Note: the PDK is modified. The flow below ran on ASAP7 with modified .lib files, in which the cells' delays, pin capacitances and power were randomly rescaled. The results are therefore not those of the original ASAP7. The other PDK files (.lef, .gds, wire RC) are unchanged.

--- config.mk ---
export PLATFORM = asap7
export DESIGN_NAME = ga_cfg_seq
export DESIGN_NICKNAME = d
export VERILOG_FILES = /design/src/rtl/ga_cfg_seq.sv
export SDC_FILE = /design/constraint.sdc
export NUM_CORES = 1
export LEC_CHECK = 0
export ABC_AREA = 1
export BUFFER_PORTS_ARGS = -buffer_cell BUFx2_ASAP7_75t_R
export CORE_MARGIN = 0.5
export CORE_UTILIZATION = 60
export CORNER = WC
export CTS_CLUSTER_DIAMETER = 40
export DETAILED_ROUTE_END_ITERATION = 8
export GPL_TIMING_DRIVEN = 0
export PLACE_DENSITY = 0.86
export SLEW_MARGIN = 20
export SYNTH_ARGS = -nofsm -noshare
export SYNTH_HDL_FRONTEND = slang
export SYNTH_SLANG_ARGS = --single-unit
export WC_NLDM_LIB_FILES = /design/modified/asap7sc7p5t_AO_RVT_SS_nldm_211120.lib /design/modified/asap7sc7p5t_INVBUF_RVT_SS_nldm_220122.lib /design/modified/asap7sc7p5t_OA_RVT_SS_nldm_211120.lib /design/modified/asap7sc7p5t_SIMPLE_RVT_SS_nldm_211120.lib /design/modified/asap7sc7p5t_SEQ_RVT_SS_nldm_220123.lib
--- constraint.sdc ---
# times in ps, capacitances in fF
create_clock -name clk -period 585 [get_ports clk]
set_input_delay 29.25 -clock clk [delete_from_list [all_inputs] [get_ports clk]]
set_output_delay 29.25 -clock clk [all_outputs]
set_load 5 [all_outputs]
--- src/rtl/ga_cfg_seq.sv ---
// rtl/ga_cfg_seq.sv - GA core configuration register block and start sequencer
//
// Purpose: holds shadow configuration registers for the GA core, checks them
// on a start command, applies them to the core outputs and raises ga_enable
// after a fixed start-up delay.
//
// Ports:
//    clk             clock
//    rstn            asynchronous active-low reset
//    reg_wr          register write strobe (single cycle)
//    reg_rd          register read strobe (single cycle)
//    reg_addr        register address
//    reg_wdata       write data
//    reg_rdata       registered read data, valid with reg_rvalid
//    reg_rvalid      read data valid pulse, one cycle after reg_rd
//    inputs_counter  sample count from the GA core, readable at address 6
//    ga_enable       GA core enable
//    cnfg_m/p/b/g    applied configuration, frozen outside CHECK->DELAY
//    cfg_err         sticky illegal-configuration flag

module ga_cfg_seq #(
   parameter int M_MAX     = 8,
   parameter int M_MAX_W   = 4,
   parameter int P_MAX_W   = 6,
   parameter int B_MAX_W   = 6,
   parameter int G_MAX_W   = 16,
   parameter int START_DLY = 9,
   parameter int AUTOSTART = 1
) (
   input  logic               clk,
   input  logic               rstn,
   input  logic               reg_wr,
   input  logic               reg_rd,
   input  logic [2:0]         reg_addr,
   input  logic [31:0]        reg_wdata,
   output logic [31:0]        reg_rdata,
   output logic               reg_rvalid,
   input  logic [31:0]        inputs_counter,
   output logic               ga_enable,
   output logic [M_MAX_W-1:0] cnfg_m,
   output logic [P_MAX_W-1:0] cnfg_p,
   output logic [B_MAX_W-1:0] cnfg_b,
   output logic [G_MAX_W-1:0] cnfg_g,
   output logic               cfg_err
);

   typedef enum logic [2:0] {
      S_IDLE  = 3'd0,
      S_CHECK = 3'd1,
      S_DELAY = 3'd2,
      S_RUN   = 3'd3,
      S_ERR   = 3'd4
   } state_t;

   localparam int CNT_W = $clog2(START_DLY + 1);
   localparam logic [CNT_W-1:0] LP_DLY_LAST = CNT_W'(START_DLY - 1);

   state_t             r_state;
   logic [CNT_W-1:0]   r_dly_cnt;
   logic [3:0]         r_err_code;
   logic               r_boot;
   logic [M_MAX_W-1:0] r_m;
   logic [P_MAX_W-1:0] r_p;
   logic [B_MAX_W-1:0] r_b;
   logic [G_MAX_W-1:0] r_g;

   logic               w_ctrl_wr;
   logic               w_stop;
   logic               w_go;
   logic [3:0]         w_err;
   logic [31:0]        w_rd_data;
   logic               w_unused;

   // Only the low bits of each shadow write are stored.
   assign w_unused = ^reg_wdata;

   assign w_ctrl_wr = reg_wr && (reg_addr == 3'd0);
   assign w_stop    = w_ctrl_wr && reg_wdata[1];
   // r_boot is high only on the first edge after reset release, so with
   // AUTOSTART it acts as a one-shot start command. Stop always wins.
   assign w_go      = ((w_ctrl_wr && reg_wdata[0]) || (r_boot && (AUTOSTART != 0)))
                      && !w_stop;

   assign w_err[0] = (r_m == '0) || (32'(r_m) > 32'(M_MAX));
   assign w_err[1] = (32'(r_p) < 32'd2) || r_p[0];
   assign w_err[2] = (r_b == '0) || (32'(r_b) > 32'(r_p));
   assign w_err[3] = (r_g == '0);

   always_comb begin
      w_rd_data = 32'd0;
      case (reg_addr)
         3'd1:    w_rd_data = 32'(r_m);
         3'd2:    w_rd_data = 32'(r_p);
         3'd3:    w_rd_data = 32'(r_b);
         3'd4:    w_rd_data = 32'(r_g);
         3'd5:    w_rd_data = {24'd0, r_err_code, cfg_err, r_state};
         3'd6:    w_rd_data = inputs_counter;
         default: w_rd_data = 32'd0;
      endcase
   end

   always_ff @(posedge clk or negedge rstn) begin
      if (!rstn) begin
         r_state    <= S_IDLE;
         r_dly_cnt  <= '0;
         r_err_code <= 4'd0;
         r_boot     <= 1'b1;
         r_m        <= M_MAX_W'(7);
         r_p        <= P_MAX_W'(16);
         r_b        <= B_MAX_W'(16);
         r_g        <= G_MAX_W'(10);
         reg_rdata  <= 32'd0;
         reg_rvalid <= 1'b0;
         ga_enable  <= 1'b0;
         cnfg_m     <= '0;
         cnfg_p     <= '0;
         cnfg_b     <= '0;
         cnfg_g     <= '0;
         cfg_err    <= 1'b0;
      end else begin
         r_boot     <= 1'b0;
         reg_rvalid <= reg_rd;
         // Read samples the current register values, so a write to the
         // same address in the same cycle returns the old contents.
         if (reg_rd) begin
            reg_rdata <= w_rd_data;
         end

         if (reg_wr) begin
            case (reg_addr)
               3'd1:    r_m <= reg_wdata[M_MAX_W-1:0];
               3'd2:    r_p <= reg_wdata[P_MAX_W-1:0];
               3'd3:    r_b <= reg_wdata[B_MAX_W-1:0];
               3'd4:    r_g <= reg_wdata[G_MAX_W-1:0];
               default: ;
            endcase
         end

         case (r_state)
            S_IDLE: begin
               if (w_go) begin
                  r_state <= S_CHECK;
               end
            end
            S_CHECK: begin
               if (w_stop) begin
                  r_state <= S_IDLE;
               end else if (w_err == 4'd0) begin
                  r_state    <= S_DELAY;
                  r_dly_cnt  <= '0;
                  r_err_code <= 4'd0;
                  cnfg_m     <= r_m;
                  cnfg_p     <= r_p;
                  cnfg_b     <= r_b;
                  cnfg_g     <= r_g;
               end else begin
                  r_state    <= S_ERR;
                  r_err_code <= w_err;
                  cfg_err    <= 1'b1;
               end
            end
            S_DELAY: begin
               if (w_stop) begin
                  r_state <= S_IDLE;
               end else if (r_dly_cnt == LP_DLY_LAST) begin
                  r_state   <= S_RUN;
                  ga_enable <= 1'b1;
               end else begin
                  r_dly_cnt <= r_dly_cnt + 1'b1;
               end
            end
            S_RUN: begin
               if (w_stop) begin
                  r_state   <= S_IDLE;
                  ga_enable <= 1'b0;
               end
            end
            S_ERR: begin
               if (w_stop) begin
                  r_state    <= S_IDLE;
                  cfg_err    <= 1'b0;
                  r_err_code <= 4'd0;
               end
            end
            default: begin
               r_state   <= S_IDLE;
               ga_enable <= 1'b0;
            end
         endcase
      end
   end

endmodule

--- asap7_excerpts/config.mk ---
# From asap7/config.mk (excerpt)
# A value set with ?= is a default, which the design's own settings replace.
export DONT_USE_CELLS          = *x1p*_ASAP7* *xp*_ASAP7*
export DONT_USE_CELLS          += SDF* ICG*
export IO_PLACER_H             ?= M4
export IO_PLACER_V             ?= M5
export MIN_ROUTING_LAYER       ?= M2
export MIN_CLK_ROUTING_LAYER   ?= M4
export MAX_ROUTING_LAYER       ?= M7
--- asap7_excerpts/tech.lef ---
# From asap7/lef/asap7_tech_1x_201209.lef (excerpt)
LAYER M2
  TYPE ROUTING ;
  DIRECTION HORIZONTAL ;
  WIDTH 0.018 ;
  PITCH 0.045 0.036 ;
END M2
LAYER M3
  TYPE ROUTING ;
  DIRECTION VERTICAL ;
  PITCH 0.036 ;
  WIDTH 0.018 ;
END M3
LAYER M4
  TYPE ROUTING ;
  DIRECTION HORIZONTAL ;
  PITCH 0.048 ;
  WIDTH 0.024 ;
END M4
LAYER M5
  TYPE ROUTING ;
  DIRECTION VERTICAL ;
  PITCH 0.048 ;
  WIDTH 0.024 ;
END M5
LAYER M6
  TYPE ROUTING ;
  DIRECTION HORIZONTAL ;
  PITCH 0.064 ;
  WIDTH 0.032 ;
END M6
LAYER M7
  TYPE ROUTING ;
  DIRECTION VERTICAL ;
  PITCH 0.064 ;
  WIDTH 0.032 ;
  TYPE ROUTING ;
  DIRECTION VERTICAL ;
END M7
# From asap7/lef/asap7sc7p5t_28_R_1x_220121a.lef (excerpt)
SITE asap7sc7p5t
  CLASS CORE ;
  SIZE 0.054 BY 0.270 ;
END asap7sc7p5t
--- asap7_excerpts/setRC.tcl ---
# From asap7/setRC.tcl (excerpt)
# kohm/um and fF/um, for estimates until the routed wires are extracted.
set_layer_rc -layer M2 -resistance 4.62311E-02 -capacitance 1.84542E-01
set_layer_rc -layer M3 -resistance 3.63251E-02 -capacitance 1.53955E-01
set_layer_rc -layer M4 -resistance 2.03083E-02 -capacitance 1.89434E-01
set_layer_rc -layer M5 -resistance 1.93005E-02 -capacitance 1.71593E-01
set_layer_rc -layer M6 -resistance 1.18619E-02 -capacitance 1.76146E-01
set_layer_rc -layer M7 -resistance 1.25311E-02 -capacitance 1.47030E-01
set_wire_rc -signal -resistance 3.23151E-02 -capacitance 1.73323E-01
set_wire_rc -clock -resistance 5.13971E-02 -capacitance 1.44549E-01
--- asap7_excerpts/modified/cells.lib ---
/* modified .lib (not the original values) */
/* Excerpt of the modified library that the flow read. Cells: for some kinds of gate, the type with
   the most instances after synthesis of the first run. It also covers part of the worst setup path
   after synthesis of the first run. Some of that path's arcs have their delay table, with only the
   index points near the path's slews and loads. Where several tables fit an arc's edges, the
   slowest sets its delay; tables that set no delay on this path are left out. Further tables are
   examples, with their first few index points only. All files have the units and conditions of the
   first. Everything else is left out. */
/* /design/modified/asap7sc7p5t_AO_RVT_SS_nldm_211120.lib (modified) */
library (asap7sc7p5t_AO_RVT_SS_nldm_211120) {
  delay_model : table_lookup;
  capacitive_load_unit (1,ff);
  leakage_power_unit : "1pW";
  time_unit : "1ps";
  voltage_unit : "1V";
  nom_voltage : 0.63;
  lu_table_template (delay_template_7x7_x1) {
    variable_1 : input_net_transition;
    variable_2 : total_output_net_capacitance;
  }
  cell (AO21x1_ASAP7_75t_R) {
    area : 0.08748;
    leakage_power () {
      value : 1005.21;
    }
    pin (Y) {
      direction : output;
      function : "(A1 * A2) + (B)";
      max_capacitance : 46.08;
    }
    pin (A1) {
      direction : input;
      capacitance : 0.421895;
      rise_capacitance : 0.421895;
      fall_capacitance : 0.415789;
    }
    pin (A2) {
      direction : input;
      capacitance : 0.433167;
      rise_capacitance : 0.432971;
      fall_capacitance : 0.433167;
    }
    pin (B) {
      direction : input;
      capacitance : 0.433896;
      rise_capacitance : 0.43078;
      fall_capacitance : 0.433896;
    }
  }
  cell (AOI22x1_ASAP7_75t_R) {
    area : 0.1458;
    pin (Y) {
      direction : output;
      function : "(!A1 * !B1) + (!A1 * !B2) + (!A2 * !B1) + (!A2 * !B2)";
      max_capacitance : 46.08;
      timing () {
        related_pin : "A1";
        timing_sense : negative_unate;
        timing_type : combinational;
        when : "(A2 * !B1 * B2)";
        cell_rise (delay_template_7x7_x1) {
          index_1 ("10, 20, 40");
          index_2 ("0.72, 1.44");
          values ( \
            "13.1638, 16.3496", \
            "15.2735, 18.4144", \
            "19.3642, 22.9921" \
          );
        }
      }
    }
    pin (A1) {
      direction : input;
      capacitance : 0.809878;
      rise_capacitance : 0.809878;
      fall_capacitance : 0.799145;
    }
    pin (A2) {
      direction : input;
      capacitance : 0.920114;
      rise_capacitance : 0.920114;
      fall_capacitance : 0.919745;
    }
    pin (B1) {
      direction : input;
      capacitance : 0.738925;
      rise_capacitance : 0.738925;
      fall_capacitance : 0.736565;
    }
    pin (B2) {
      direction : input;
      capacitance : 0.851447;
      rise_capacitance : 0.843567;
      fall_capacitance : 0.851447;
    }
  }
}
/* /design/modified/asap7sc7p5t_INVBUF_RVT_SS_nldm_220122.lib (modified) */
library (asap7sc7p5t_INVBUF_RVT_SS_nldm_211120) {
  lu_table_template (delay_template_7x7_x1) {
    variable_1 : input_net_transition;
    variable_2 : total_output_net_capacitance;
  }
  cell (BUFx12f_ASAP7_75t_R) {
    area : 0.26244;
    pin (Y) {
      direction : output;
      function : "A";
      max_capacitance : 368.64;
      timing () {
        related_pin : "A";
        timing_sense : positive_unate;
        timing_type : combinational;
        cell_fall (delay_template_7x7_x1) {
          index_1 ("10, 20");
          index_2 ("5.76, 11.52");
          values ( \
            "18.614, 21.1474", \
            "21.2133, 23.7543" \
          );
        }
      }
    }
    pin (A) {
      direction : input;
      capacitance : 2.17579;
      rise_capacitance : 2.17579;
      fall_capacitance : 2.17482;
    }
  }
  cell (BUFx2_ASAP7_75t_R) {
    area : 0.0729;
    leakage_power () {
      value : 1659.59;
    }
    pin (Y) {
      direction : output;
      function : "A";
      max_capacitance : 92.16;
    }
    pin (A) {
      direction : input;
      capacitance : 0.5065;
      rise_capacitance : 0.5065;
      fall_capacitance : 0.506375;
    }
  }
  cell (INVx1_ASAP7_75t_R) {
    area : 0.04374;
    leakage_power () {
      value : 678.872;
    }
    pin (Y) {
      direction : output;
      function : "!A";
      max_capacitance : 46.08;
      timing () {
        related_pin : "A";
        timing_sense : negative_unate;
        timing_type : combinational;
        cell_fall (delay_template_7x7_x1) {
          index_1 ("40, 80");
          index_2 ("1.44, 2.88");
          values ( \
            "19.5328, 26.4971", \
            "26.7716, 36.5431" \
          );
        }
      }
    }
    pin (A) {
      direction : input;
      capacitance : 0.590341;
      rise_capacitance : 0.590341;
      fall_capacitance : 0.589674;
    }
  }
}
/* /design/modified/asap7sc7p5t_OA_RVT_SS_nldm_211120.lib (modified) */
library (asap7sc7p5t_OA_RVT_SS_nldm_211120) {
  lu_table_template (delay_template_7x7_x1) {
    variable_1 : input_net_transition;
    variable_2 : total_output_net_capacitance;
  }
  power_lut_template (power_template_7x7_x1) {
    variable_1 : input_transition_time;
    variable_2 : total_output_net_capacitance;
  }
  cell (OAI21x1_ASAP7_75t_R) {
    area : 0.11664;
    leakage_power () {
      value : 1489.18;
    }
    pin (Y) {
      direction : output;
      function : "(!A1 * !A2) + (!B)";
      max_capacitance : 46.08;
      timing () {
        related_pin : "A2";
        timing_sense : negative_unate;
        timing_type : combinational;
        cell_fall (delay_template_7x7_x1) {
          index_1 ("5, 10");
          index_2 ("2.88, 5.76");
          values ( \
            "10.2276, 16.5138", \
            "10.9349, 17.235" \
          );
        }
      }
      internal_power () {
        related_pin : "B";
        when : "(!A1 * A2)";
        rise_power (power_template_7x7_x1) {
          index_1 ("5, 10");
          index_2 ("0.72, 1.44, 2.88");
          values ( \
            "0.205647, 0.20822, 0.210478", \
            "0.201992, 0.204559, 0.2082" \
          );
        }
      }
    }
    pin (A1) {
      direction : input;
      capacitance : 1.10022;
      rise_capacitance : 1.10022;
      fall_capacitance : 1.08977;
    }
    pin (A2) {
      direction : input;
      capacitance : 0.935573;
      rise_capacitance : 0.935573;
      fall_capacitance : 0.933574;
    }
    pin (B) {
      direction : input;
      capacitance : 1.24929;
      rise_capacitance : 1.2483;
      fall_capacitance : 1.24929;
    }
  }
}
/* /design/modified/asap7sc7p5t_SIMPLE_RVT_SS_nldm_211120.lib (modified) */
library (asap7sc7p5t_SIMPLE_RVT_SS_nldm_211120) {
  lu_table_template (delay_template_7x7_x1) {
    variable_1 : input_net_transition;
    variable_2 : total_output_net_capacitance;
  }
  power_lut_template (power_template_7x7_x1) {
    variable_1 : input_transition_time;
    variable_2 : total_output_net_capacitance;
  }
  cell (AND3x1_ASAP7_75t_R) {
    area : 0.08748;
    leakage_power () {
      value : 1447.49;
    }
    pin (Y) {
      direction : output;
      function : "(A * B * C)";
      max_capacitance : 46.08;
      timing () {
        related_pin : "A";
        timing_sense : positive_unate;
        timing_type : combinational;
        cell_rise (delay_template_7x7_x1) {
          index_1 ("5, 10, 20");
          index_2 ("0.72, 1.44");
          values ( \
            "22.3305, 26.3927", \
            "23.1734, 27.2117", \
            "25.1055, 29.1557" \
          );
        }
      }
    }
    pin (A) {
      direction : input;
      capacitance : 0.466368;
      rise_capacitance : 0.464989;
      fall_capacitance : 0.466368;
    }
    pin (B) {
      direction : input;
      capacitance : 0.434463;
      rise_capacitance : 0.434463;
      fall_capacitance : 0.426686;
    }
    pin (C) {
      direction : input;
      capacitance : 0.433792;
      rise_capacitance : 0.433792;
      fall_capacitance : 0.424512;
    }
  }
  cell (NAND2x1_ASAP7_75t_R) {
    area : 0.08748;
    leakage_power () {
      value : 1101.49;
    }
    pin (Y) {
      direction : output;
      function : "(!A) + (!B)";
      max_capacitance : 46.08;
      timing () {
        related_pin : "A";
        timing_sense : negative_unate;
        timing_type : combinational;
        cell_rise (delay_template_7x7_x1) {
          index_1 ("5, 10");
          index_2 ("0.72, 1.44, 2.88");
          values ( \
            "8.15195, 10.7368, 15.7976", \
            "9.04738, 11.6544, 16.7363" \
          );
        }
      }
      internal_power () {
        related_pin : "B";
        rise_power (power_template_7x7_x1) {
          index_1 ("5, 10");
          index_2 ("0.72, 1.44, 2.88");
          values ( \
            "0.130061, 0.134129, 0.137088", \
            "0.124719, 0.129813, 0.133341" \
          );
        }
      }
    }
    pin (A) {
      direction : input;
      capacitance : 1.02664;
      rise_capacitance : 1.02664;
      fall_capacitance : 0.990586;
    }
    pin (B) {
      direction : input;
      capacitance : 1.02613;
      rise_capacitance : 1.02603;
      fall_capacitance : 1.02613;
    }
  }
  cell (NOR2x1_ASAP7_75t_R) {
    area : 0.08748;
    leakage_power () {
      value : 960.296;
    }
    pin (Y) {
      direction : output;
      function : "(!A * !B)";
      max_capacitance : 46.08;
      timing () {
        related_pin : "A";
        timing_sense : negative_unate;
        timing_type : combinational;
        cell_rise (delay_template_7x7_x1) {
          index_1 ("5, 10, 20");
          index_2 ("0.72, 1.44");
          values ( \
            "10.3191, 13.7602", \
            "11.5268, 14.9934", \
            "13.6176, 17.1101" \
          );
        }
      }
    }
    pin (A) {
      direction : input;
      capacitance : 0.959009;
      rise_capacitance : 0.931354;
      fall_capacitance : 0.959009;
    }
    pin (B) {
      direction : input;
      capacitance : 0.974767;
      rise_capacitance : 0.974767;
      fall_capacitance : 0.97301;
    }
  }
  cell (OR3x1_ASAP7_75t_R) {
    area : 0.08748;
    leakage_power () {
      value : 1225.77;
    }
    pin (Y) {
      direction : output;
      function : "(A) + (B) + (C)";
      max_capacitance : 46.08;
      timing () {
        related_pin : "A";
        timing_sense : positive_unate;
        timing_type : combinational;
        cell_fall (delay_template_7x7_x1) {
          index_1 ("20, 40, 80");
          index_2 ("0.72, 1.44");
          values ( \
            "23.3424, 26.3259", \
            "26.336, 29.301", \
            "31.4211, 34.6361" \
          );
        }
      }
    }
    pin (A) {
      direction : input;
      capacitance : 0.433851;
      rise_capacitance : 0.433851;
      fall_capacitance : 0.433267;
    }
    pin (B) {
      direction : input;
      capacitance : 0.403613;
      rise_capacitance : 0.398404;
      fall_capacitance : 0.403613;
    }
    pin (C) {
      direction : input;
      capacitance : 0.404025;
      rise_capacitance : 0.396967;
      fall_capacitance : 0.404025;
    }
  }
  cell (TIEHIx1_ASAP7_75t_R) {
    area : 0.04374;
    leakage_power () {
      value : 0.86896;
    }
    pin (H) {
      direction : output;
      function : "1";
    }
  }
}
/* /design/modified/asap7sc7p5t_SEQ_RVT_SS_nldm_220123.lib (modified) */
library (asap7sc7p5t_SEQ_RVT_SS_nldm_220123) {
  lu_table_template (delay_template_7x7) {
    variable_1 : input_net_transition;
    variable_2 : total_output_net_capacitance;
  }
  power_lut_template (passive_power_template_7x1) {
    variable_1 : input_transition_time;
  }
  cell (DFFASRHQNx1_ASAP7_75t_R) {
    area : 0.37908;
    leakage_power () {
      value : 5285.79;
    }
    pin (QN) {
      direction : output;
      function : "IQN";
      max_capacitance : 46.08;
      timing () {
        related_pin : "CLK";
        timing_sense : non_unate;
        timing_type : rising_edge;
        cell_rise (delay_template_7x7) {
          index_1 ("5, 10");
          index_2 ("1.44, 2.88, 5.76, 11.52");
          values ( \
            "50.9606, 59.1849, 72.7968, 96.4605", \
            "52.0931, 60.3151, 73.9265, 97.5921" \
          );
        }
      }
    }
    pin (CLK) {
      direction : input;
      capacitance : 0.468701;
      rise_capacitance : 0.468701;
      fall_capacitance : 0.468068;
      internal_power () {
        when : "(!D * !RESETN * !SETN * !QN)";
        rise_power (passive_power_template_7x1) {
          index_1 ("5, 10, 20");
          values ( \
            "0.222881, 0.221231, 0.218616" \
          );
        }
      }
    }
    pin (D) {
      direction : input;
      capacitance : 0.570036;
      rise_capacitance : 0.570036;
      fall_capacitance : 0.563428;
    }
    pin (RESETN) {
      direction : input;
      capacitance : 0.760347;
      rise_capacitance : 0.760347;
      fall_capacitance : 0.757151;
    }
    pin (SETN) {
      direction : input;
      capacitance : 1.10852;
      rise_capacitance : 1.10852;
      fall_capacitance : 1.10797;
    }
    ff (IQN,IQNN) {
      clear : "!SETN";
      clocked_on : "CLK";
      next_state : "!D";
      preset : "!RESETN";
    }
  }
}
Results with the modified .lib:
The excerpt's cells in the synthesized netlist of the first run
- cells by type (cell type ; count ; total area (um2)):
    INVx1 ; 121 ; 5.293
    DFFASRHQNx1 ; 111 ; 42.078
    OAI21x1 ; 79 ; 9.215
    NAND2x1 ; 71 ; 6.211
    BUFx2 ; 61 ; 4.447
    AO21x1 ; 44 ; 3.849
    AND3x1 ; 28 ; 2.449
    NOR2x1 ; 26 ; 2.274
    OR3x1 ; 10 ; 0.875
    AOI22x1 ; 9 ; 1.312
    BUFx12f ; 3 ; 0.787
    TIEHIx1 ; 1 ; 0.044
    types not in the excerpt (22) ; 114 ; 13.049
    all cells ; 678 ; 91.883

Slew, load and delay along the worst setup path after synthesis of the first run
Ideal clock, no wire load.
- path kind: register -> register
- clock arrival at the launching flip-flop: 0.0 ps
- arc by arc (cell type ; pins ; edge in and out ; input slew (ps) ; output load (fF) ; cell delay (ps)):
    DFFASRHQNx1 ; CLK->QN ; rise->rise ; 0.0 ; 3.74 ; 62.1
    INVx1 ; A->Y ; rise->fall ; 45.0 ; 2.75 ; 27.1
    AOI22x1 ; A1->Y ; fall->rise ; 30.4 ; 1.25 ; 19.9
    OAI21x1 ; B->Y ; rise->fall ; 25.9 ; 1.85 ; 11.6
    INVx2 ; A->Y ; fall->rise ; 13.8 ; 0.94 ; 8.8
    OAI21x1 ; A2->Y ; rise->fall ; 9.1 ; 3.68 ; 12.6
    OR3x1 ; A->Y ; fall->fall ; 21.3 ; 1.12 ; 25.2
    BUFx6f ; A->Y ; fall->fall ; 12.3 ; 7.87 ; 23.0
    BUFx12f ; A->Y ; fall->fall ; 14.9 ; 9.34 ; 21.5
    OAI21x1 ; A2->Y ; fall->rise ; 11.7 ; 0.57 ; 7.9
- arrival: 219.7 ps
- required time: 564.1 ps
- path slack: 344.4 ps

Results with the modified .lib:
==> flow_summary.toml, run 1 <==
[min_path]
hp-class = "input pin to register"
min_to = "reg_rdata[7]"
min_from = "reg_addr[0]"
holdPathStages = 4

[cts]
htree_levels = 3
clockBufferDepth = 2
cts_buffers = 9
clk_pin_slew_ps = 36
cts_sinks = 111
clk_latency_ps = 72
cts_setup_buffers = 0
cts_tree = "done"
root_buffer = "BUFx4"

[die]
initial_utilization_pct = 61.42
num_io_pins = 138
die-area_um2 = 178.9
core_area_um2 = 149.6
rows = 45
die-height_um = 13.37
die_x_um = 13.37

[final_layout]
area_growth_pct = 23.52
n_antenna_cell = 0
stdcell_count = 1054
nets = 1030
stdcell_area_um2 = 113.5
drive_above_1_share_pct = 32.68

[place]
portBuffers = 121
place_hpwl_um = 1444
place_congestion = 0.5825
dpl_cell_area_um2 = 108.9
dp_cells = 1001

[sta]
hold_viol = 0
rsz0062_at_grt = "false"
report.final.slew_viol_count = 0
fin_setup_tns_ps = 0
clock_skew_ps = 6.464
worst_pin_slew_ps = 176.2
fin_crit_ps = 278.0
relSlewSlack_pct = 44.93
timing.final.crit_share_pct = 47.51
timing.fmax_mhz = 3598
setup_viol = 0

[setup_path]
reg2reg_to = "cnfg_g[13]"
critPathBufInv = 3
critPathKind = "register to register"
crit_path_end_kind = "register"
cpLargestDelayFamily = "buffers and inverters"
cp.depth = 9
worstPathMaxFanout = 10
r2r_setup_slack_ps = 307
path_cells = "INVx1 > NAND2x1 > NAND3x1 > INVx1 > AOI21x1 > NAND2x1 > BUFx3 > OAI21x1 > OAI21x1"
reg2regPathDepth = 9
startpoint_type = "register"
cp_slowest_stage_delay_ps = 68
cpMaxStageDelayCell = "DFFASRHQNx1"
r2r_start = "r_p[5]"
critPathRequiredTime_ps = 637
crit_arrival_ps = 330

[power_and_ir_drop]
p_per_area_mw_per_mm2 = 4795
swShare_pct = 47.00
power_leakage_nw = 1106
power.sequential.fraction_pct = 40.3
intPower_uw = 287.4
p_comb_share_pct = 44.8
clock_power_share_pct = 14.9
ir_drop_uv = 1423
p_sw_uw = 255.8

[detailed_routing]
detail_route.iter0.violations = 131
firstDrtPassIters = 4
wl_m4_um = 210
wirelength_um = 1884
vias = 6808
ant_nets = 0
drc = 0
avgViaCountPerCell = 6.459
wl_per_cell_um = 1.787
wl_m2_um = 623
wl_m3_um = 968

[global_route]
m3_usage_pct = 27.80
grt_pass1_wl_um = 2980
grt_usage_pct = 13.22
grt_use_m4_pct = 2.702
grt_max_degree = 44
use_m2_pct = 30.42
busiest_layer = "M2"
grt_overflow_total = 0
grt_pass1_vias = 6333

[synthesis]
ys_warn_count = 1
yosysMostFrequentCell = "INVx1"
ys.flop_type = "DFFASRHQNx1"
synth.top_cells.by_count = "121 x INVx1, 111 x DFFASRHQNx1, 79 x OAI21x1"
syn_inst = 678
yosys-top-cells-area = "DFFASRHQNx1 46%, OAI21x1 10%, NAND2x1 6.8%"
synth_area_per_cell_um2 = 0.1355
synth_top_area_share_pct = 45.79
ys_seq_area_share_pct = 45.79
yosysUniqueCellTypes = 34
synthArstFlopShare_pct = 100.0
ys_ff_latch = 111
yosysTopAreaCell = "DFFASRHQNx1"
synth.cell_area_um2 = 91.88

[run]
drv_cap = 0

[outcome]
run_status = "completed"
[sequential cells by signal, indices dropped and copies added, names as in the netlist]
name        count
cnfg_m          4
cfg_err         1
cnfg_b          6
r_b             6
r_g            16
reg_rvalid      1
cnfg_g         16
r_m             4
r_err_code      4
ga_enable       1
r_dly_cnt       4
r_p             6
reg_rdata      32
r_boot          1
cnfg_p          6
r_state         3
[tightest hold or removal path: cells and delay by family]
| kind | cells | cell delay (ps) |
|---|---|---|
| AO/OA/AOI/OAI | 2 | 22 |
| buffers and inverters | 1 | 21 |
| AND/OR/NAND/NOR | 1 | 19 |
[placed cells by master (no fill, tap or decap), drive strengths merged, types with 2 or more instances in the layout]
cell / Yosys / final
OR2: 7 / 7
BUF: 79 / 250
OA22: 3 / 3
AO32: 8 / 8
TIEHI: 1 / 111
NAND3: 9 / 9
AO22: 6 / 6
AND3: 28 / 28
AOI22: 9 / 9
AND2: 8 / 8
AND4: 4 / 4
OA211: 2 / 2
DFFASRHQN: 111 / 111
NOR3: 2 / 2
INV: 129 / 133
OR4: 2 / 2
NAND2: 73 / 73
NOR2: 26 / 26
OAI21: 79 / 79
OR3: 10 / 10
AO21: 44 / 44
OA21: 24 / 24
OAI22: 4 / 4
OA31: 4 / 4
AOI21: 5 / 5
[cell type report]
cell class	instances	area (um2)
fill	787	36.10
timing repair buffer	160	12.32
sequential	111	42.08
multi-input combinational	357	37.08
tap	90	2.624
clock inverter	5	0.6998
inverter	129	5.774
clock buffer	11	1.152
tie	112	4.899
buffer	79	6.867
[how the worst max path moves through the flow]
stage | slack [ps] | to | from
floorplan | 344 | cnfg_g[6] | r_b[2]
global placement | 234 | r_b[4] | rstn
detailed placement | 315 | cnfg_g[13] | r_p[5]
CTS | 309 | cnfg_g[13] | r_p[5]
global route | 300 | cnfg_g[12] | r_p[5]
finish | 307 | cnfg_g[13] | r_p[5]
[routing by layer]
metal,share of wire [%],up-vias
M5,4.2,0
M2,33,3619
M3,51,509
M6,0,0
M4,11,110
M7,0,-
M1,-,2570
[power by group through the flow]
stage | clock network [mW] | logic [mW] | registers, mW
detailed placement | 0 | 0.240 | 0.224
global placement | 0 | 0.237 | 0.223
finish | 0.0809 | 0.244 | 0.219
floorplan | 0 | 0.198 | 0.219
CTS | 0.0815 | 0.243 | 0.219
global route | 0.0863 | 0.256 | 0.221
[metrics by stage]
step / util [%] / setup slack (ps) / hold WS (ps) / power [mW]
global route: 75.87 / 300.1 / 0.1581 / 0.5636
floorplan: - / 344.4 / 3.116 / 0.4168
finish: 75.87 / 307.0 / 4.520 / 0.5442
detailed placement: 72.83 / 315.4 / 42.39 / 0.4636
global placement: 72.29 / 233.9 / 42.51 / 0.4601
CTS: 75.77 / 308.5 / 0.2672 / 0.5442
[cell families after synthesis]
family          after synthesis  share of synthesized area (%)
other cells                   2                        0.09521
buf+inv                     208                          13.76
compound gates              188                          23.17
flops                       111                          45.79
simple gates                169                          17.19
[timing repair]
| item | in CTS | in global routing |
|---|---|---|
| hold buffers | 35 | 2 |
| resized for setup | 0 | 0 |
| hold endpoints to repair | 58 | 2 |
No activity file was read; power rests on OpenSTA's default activity.
==> run 2: changes to the inputs <==
Settings changed: CORE_UTILIZATION 60 to 57, PLACE_DENSITY 0.86 to 0.83.
Clock period 585 ps to 276 ps, I/O delays scaled along.
Results with the modified .lib:
==> run 2 against run 1 <==
- first-iteration DRC count down 5.3%
- routed wire length up 7.7%
- worst setup slack worse by 300 ps
==> flow_summary.toml, run 2 (synthesis gave the netlist of run 1 again) <==
[sta]
rsz0062_at_grt = "false"
fin_crit_ps = 272.0
timing.final.crit_share_pct = 98.55
timing.fmax_mhz = 3676
clock_skew_ps = 6.068
relSlewSlack_pct = 65.37
whs_ps = 3.385
fin_setup_tns_ps = 0
report.final.slew_viol_count = 0
layout_setup_ws_ps = 3.993
worst_pin_slew_ps = 110.8
setup_viol = 0
hold_viol = 0

[detailed_routing]
wl_m4_um = 220
top_layer = "M5"
wl_per_cell_um = 1.808
wl_m2_um = 639
drc = 0
detail_route.iter0.violations = 124
wirelength_um = 2029
firstDrtPassIters = 4
ant_nets = 0
wl_m3_um = 1081
avgViaCountPerCell = 6.466
vias = 7255

[global_route]
grt_usage_pct = 13.45
grt_overflow_total = 0
grt_pass1_vias = 6777
grt_pass1_wl_um = 3235
grt_max_degree = 50

[power_and_ir_drop]
power_leakage_nw = 1173
p_total_mw = 1.169
p_per_area_mw_per_mm2 = 9859
ir_drop_uv = 3149

[outcome]
run_status = "completed"

[final_layout]
nets = 1096
nFillCells = 763
regMostFlops = "reg_rdata"
n_antenna_cell = 0
stdcell_count = 1122
largest_register_ffs = 32
drive_above_1_share_pct = 37.09
mostFrequentLayoutCell = "BUFx2"
reg_top3 = "reg_rdata x32, cnfg_g x16, r_g x16"
area_growth_pct = 29.09
layout_common_cells = "284 x BUFx2, 121 x INVx1, 111 x DFFASRHQNx1, 111 x TIEHIx1, 79 x OAI21x1"

[die]
core_area_um2 = 156.9
die_x_um = 13.70
rows = 46
die-area_um2 = 187.6
die-height_um = 13.70
num_io_pins = 138
initial_utilization_pct = 58.55

[setup_path]
startpoint_type = "register"
crit_arrival_ps = 324
worstPathMaxFanout = 10
critPathKind = "register to register"
crit_path_end_kind = "register"
r2r_start = "r_p[5]"
critPathRequiredTime_ps = 328
critPathLaunch = "r_p[5]"

[cts]
root_buffer = "BUFx4"
cts_tree = "done"
clk_pin_slew_ps = 36
clockBufferDepth = 2
clk_latency_ps = 72
htree_levels = 3
cts_sinks = 111
cts_buffers = 9

[min_path]
hp-class = "input pin to register"
min_from = "reg_wdata[1]"

[place]
portBuffers = 121
place_congestion = 0.5736
post-place-ws_ps = 7.450
dp_cells = 1003
place_hpwl_um = 1454

[run]
drv_cap = 0
[run 2: cell types whose count changed in the layout (fill, tap and decap cells not counted), sizes merged]
cell	previous run	this run
BUF	250	316
[run 2: path summary, 6_finish.rpt]
kind / end / cells after the start / slack [ps]
worst max-delay path: cnfg_g[8] / 8 / 4
worst max register to register: cnfg_g[8] / 8 / 4
worst min register to register: cnfg_p[5] / 1 / 48
max in group asynchronous: r_m[0] / 5 / 193
min in group asynchronous: r_p[1] / 5 / 15
worst min-delay path: r_b[1] / 4 / 3
[run 2: power by group]
| part | internal, mW | switching (mW) |
|---|---|---|
| clock | 0.0393 | 0.133 |
| combinational | 0.168 | 0.363 |
| sequential | 0.410 | 0.0539 |
| total | 0.618 | 0.550 |
[run 2: worst max-delay path, stage by stage (launching register included)]
cell,delay [ps]
DFFASRHQNx1,72
INVx1,34
NAND2x1,20
AOI22x1,19
OAI21x1,19
OR3x1,27
BUFx6f,24
BUFx12f,23
OAI21x1,9
[run 2: layout make-up]
cell class                      instances  area, um2  share of cell area (%)
Tap cell                               92      2.683                   2.262
Multi-Input combinational cell        357      37.14                   31.31
Clock buffer                           11      1.152                  0.9711
Clock inverter                          5     0.6853                  0.5778
Timing Repair Buffer                  226      17.25                   14.54
Inverter                              129      5.774                   4.868
Buffer                                 79      6.955                   5.864
Sequential cell                       111      42.08                   35.48
Tie cell                              112      4.899                   4.130
[run 2: stage by stage]
stage / cell area, um2 / utilization [%]
detailed placement: 109.1 / 69.53
finish: 118.6 / 75.58
floorplan: 96.69 / -
global placement: 108.2 / 68.94
CTS: 118.1 / 75.25
global route: 118.6 / 75.58
[run 2: timing repair]
item | in CTS | in global routing
resized for setup | 0 | 4
hold buffers | 98 | 1
hold endpoints to repair | 139 | 1
endpoints found under the setup margin | 0 | 30
setup buffers | 0 | 4
[run 2: routing by layer]
layer,track usage (%),vias to the layer above
M7,0,-
M6,0,0
M5,4.387,0
M4,2.708,115
M3,29.23,575
M2,29.09,3863
M1,-,2702
==> run 3: changes to the inputs <==
Settings changed: CORE_ASPECT_RATIO set to 1.4.
Results with the modified .lib:
==> run 3 against run 2 <==
- routed wire length up 2.0%
- non-clock buffer count unchanged
- design area up 0.28%
- combinational power about the same
- critical path depth unchanged
- sequential power about the same
- hold slack worse by 0.36 ps
- flip-flop and latch count unchanged
- maximum frequency down 0.11%
- clock power about the same
- total power about the same
- highest routed layer unchanged
==> flow_summary.toml, run 3 (synthesis gave the netlist of run 1 again) <==
[outcome]
run_status = "completed"

[sta]
hold_viol = 0
setup_viol = 0
whs_ps = 3.025
timing.final.crit_share_pct = 98.66
report.final.slew_viol_count = 0
timing.fmax_mhz = 3672
clock_skew_ps = 7.614
relSlewSlack_pct = 67.98
fin_crit_ps = 272.3
worst_pin_slew_ps = 102.5
rsz0062_at_grt = "false"

[place]
place_congestion = 0.5643
place_hpwl_um = 1521
dp_cells = 1021
portBuffers = 121

[detailed_routing]
wirelength_um = 2070
firstDrtPassIters = 4
ant_nets = 0
vias = 7133
detail_route.iter0.violations = 203
avgViaCountPerCell = 6.263
wl_per_cell_um = 1.817
drc = 0

[cts]
clk_latency_ps = 72
cts_buffers = 9
htree_levels = 3
cts_sinks = 111
clk_pin_slew_ps = 39
clockBufferDepth = 2
root_buffer = "BUFx4"
cts_tree = "done"

[setup_path]
crit_arrival_ps = 324
critPathKind = "register to register"
r2r_setup_slack_ps = 4
cpMaxStageDelayCell = "DFFASRHQNx1"
cp_slowest_stage_delay_ps = 84
crit_path_end_kind = "register"
startpoint_type = "register"
cpLargestDelayFamily = "flip-flops"
worstPathMaxFanout = 10
critPathRequiredTime_ps = 328
path_cells = "NAND2x1 > NOR3x1 > NAND2x1 > OAI21x1 > OR3x1 > BUFx6f > BUFx12f > OAI21x1"
critPathBufInv = 2

[die]
core_area_um2 = 158.0
rows = 55
initial_utilization_pct = 58.16
num_io_pins = 138
die-height_um = 16.02
die-area_um2 = 187.9
die_x_um = 11.73

[final_layout]
reg_top3 = "reg_rdata x32, cnfg_g x16, r_g x16"
regMostFlops = "reg_rdata"
nFillCells = 797
n_antenna_cell = 0
area_growth_pct = 29.45
multi_input_area_um2 = 37.08
mostFrequentLayoutCell = "BUFx2"
layout_common_cells = "284 x BUFx2, 119 x INVx1, 111 x DFFASRHQNx1, 111 x TIEHIx1, 79 x OAI21x1"
nets = 1096
drive_above_1_share_pct = 37.12
stdcell_count = 1139
regArea_um2 = 42.08
largest_register_ffs = 32

[global_route]
grt_overflow_total = 0
grt_pass1_wl_um = 3252
grt_max_degree = 52
grt_pass1_vias = 6728
grt_usage_pct = 13.59

[power_and_ir_drop]
p_total_mw = 1.169
power_leakage_nw = 1171
p_per_area_mw_per_mm2 = 9832
ir_drop_uv = 4480

[min_path]
hp-class = "input pin to register"

[run]
drv_cap = 0
-- run 3: power by group --
part           switching (mW)  internal (mW)  leakage (nW)  total (mW)
Sequential             0.0536          0.410           312       0.464
Combinational           0.365          0.168           836       0.534
Clock                   0.135         0.0368          23.1       0.172
Total                   0.553          0.615          1170        1.17
-- run 3: timing repair --
| item | 4_1_cts | 5_1_grt |
|---|---|---|
| setup buffers | 0 | 5 |
| hold buffers | 98 | 0 |
| gates resized for setup | 0 | 2 |
| endpoints found under the setup margin | 0 | 30 |
| hold endpoints to repair | 164 | 0 |
-- run 3: worst paths after layout --
check,start,end,cells after the start
worst max register to register,r_g[6],cnfg_g[0],8
max in group asynchronous,rstn,r_g[1],5
min in group asynchronous,rstn,cnfg_g[12],5
worst max-delay path,r_g[6],cnfg_g[0],8
worst min register to register,r_g[4],cnfg_g[4],1
worst min-delay path,reg_wdata[2],r_b[2],4
-- run 3: worst register-to-register path: stages, from the launching register on --
cell,delay (ps)
DFFASRHQNx1,84
NAND2x1,25
NOR3x1,18
NAND2x1,14
OAI21x1,17
OR3x1,29
BUFx6f,23
BUFx12f,28
OAI21x1,13
-- run 3: area by class of cell --
type / count / share of cell area [%]
tie cells: 112 / 4.119
inverters: 129 / 4.879
well taps: 110 / 2.697
repair buffers: 226 / 14.50
multi-input cells: 357 / 31.17
clock inverters: 5 / 0.6129
plain buffers: 79 / 5.773
flip-flops and latches: 111 / 35.38
clock buffers: 10 / 0.8703
-- run 3: metrics by stage --
stage | setup WS [ps] | utilization [%] | cell area, um2 | setup TNS (ps)
floorplan | 35.37 | - | 96.69 | 0
global placement | -62.24 | 68.82 | 108.7 | -726.3
detailed placement | 7.307 | 69.40 | 109.6 | 0
CTS | 0.08984 | 75.04 | 118.6 | 0
global route | 1.281 | 75.29 | 118.9 | 0
finish | 3.687 | 75.29 | 118.9 | 0
-- run 3: routing by layer --
| metal | vias to the layer above | share of wire [%] | routed length [um] | GRT usage (%) |
|---|---|---|---|---|
| M1 | 2701 | - | - | - |
| M2 | 3838 | 31 | 645 | 29.13 |
| M4 | 69 | 11 | 221 | 2.734 |
| M5 | 0 | 2.5 | 52 | 3.038 |
| M7 | - | 0 | 0 | 0 |
| M6 | 0 | 0 | 0 | 0 |
| M3 | 525 | 56 | 1150 | 30.96 |
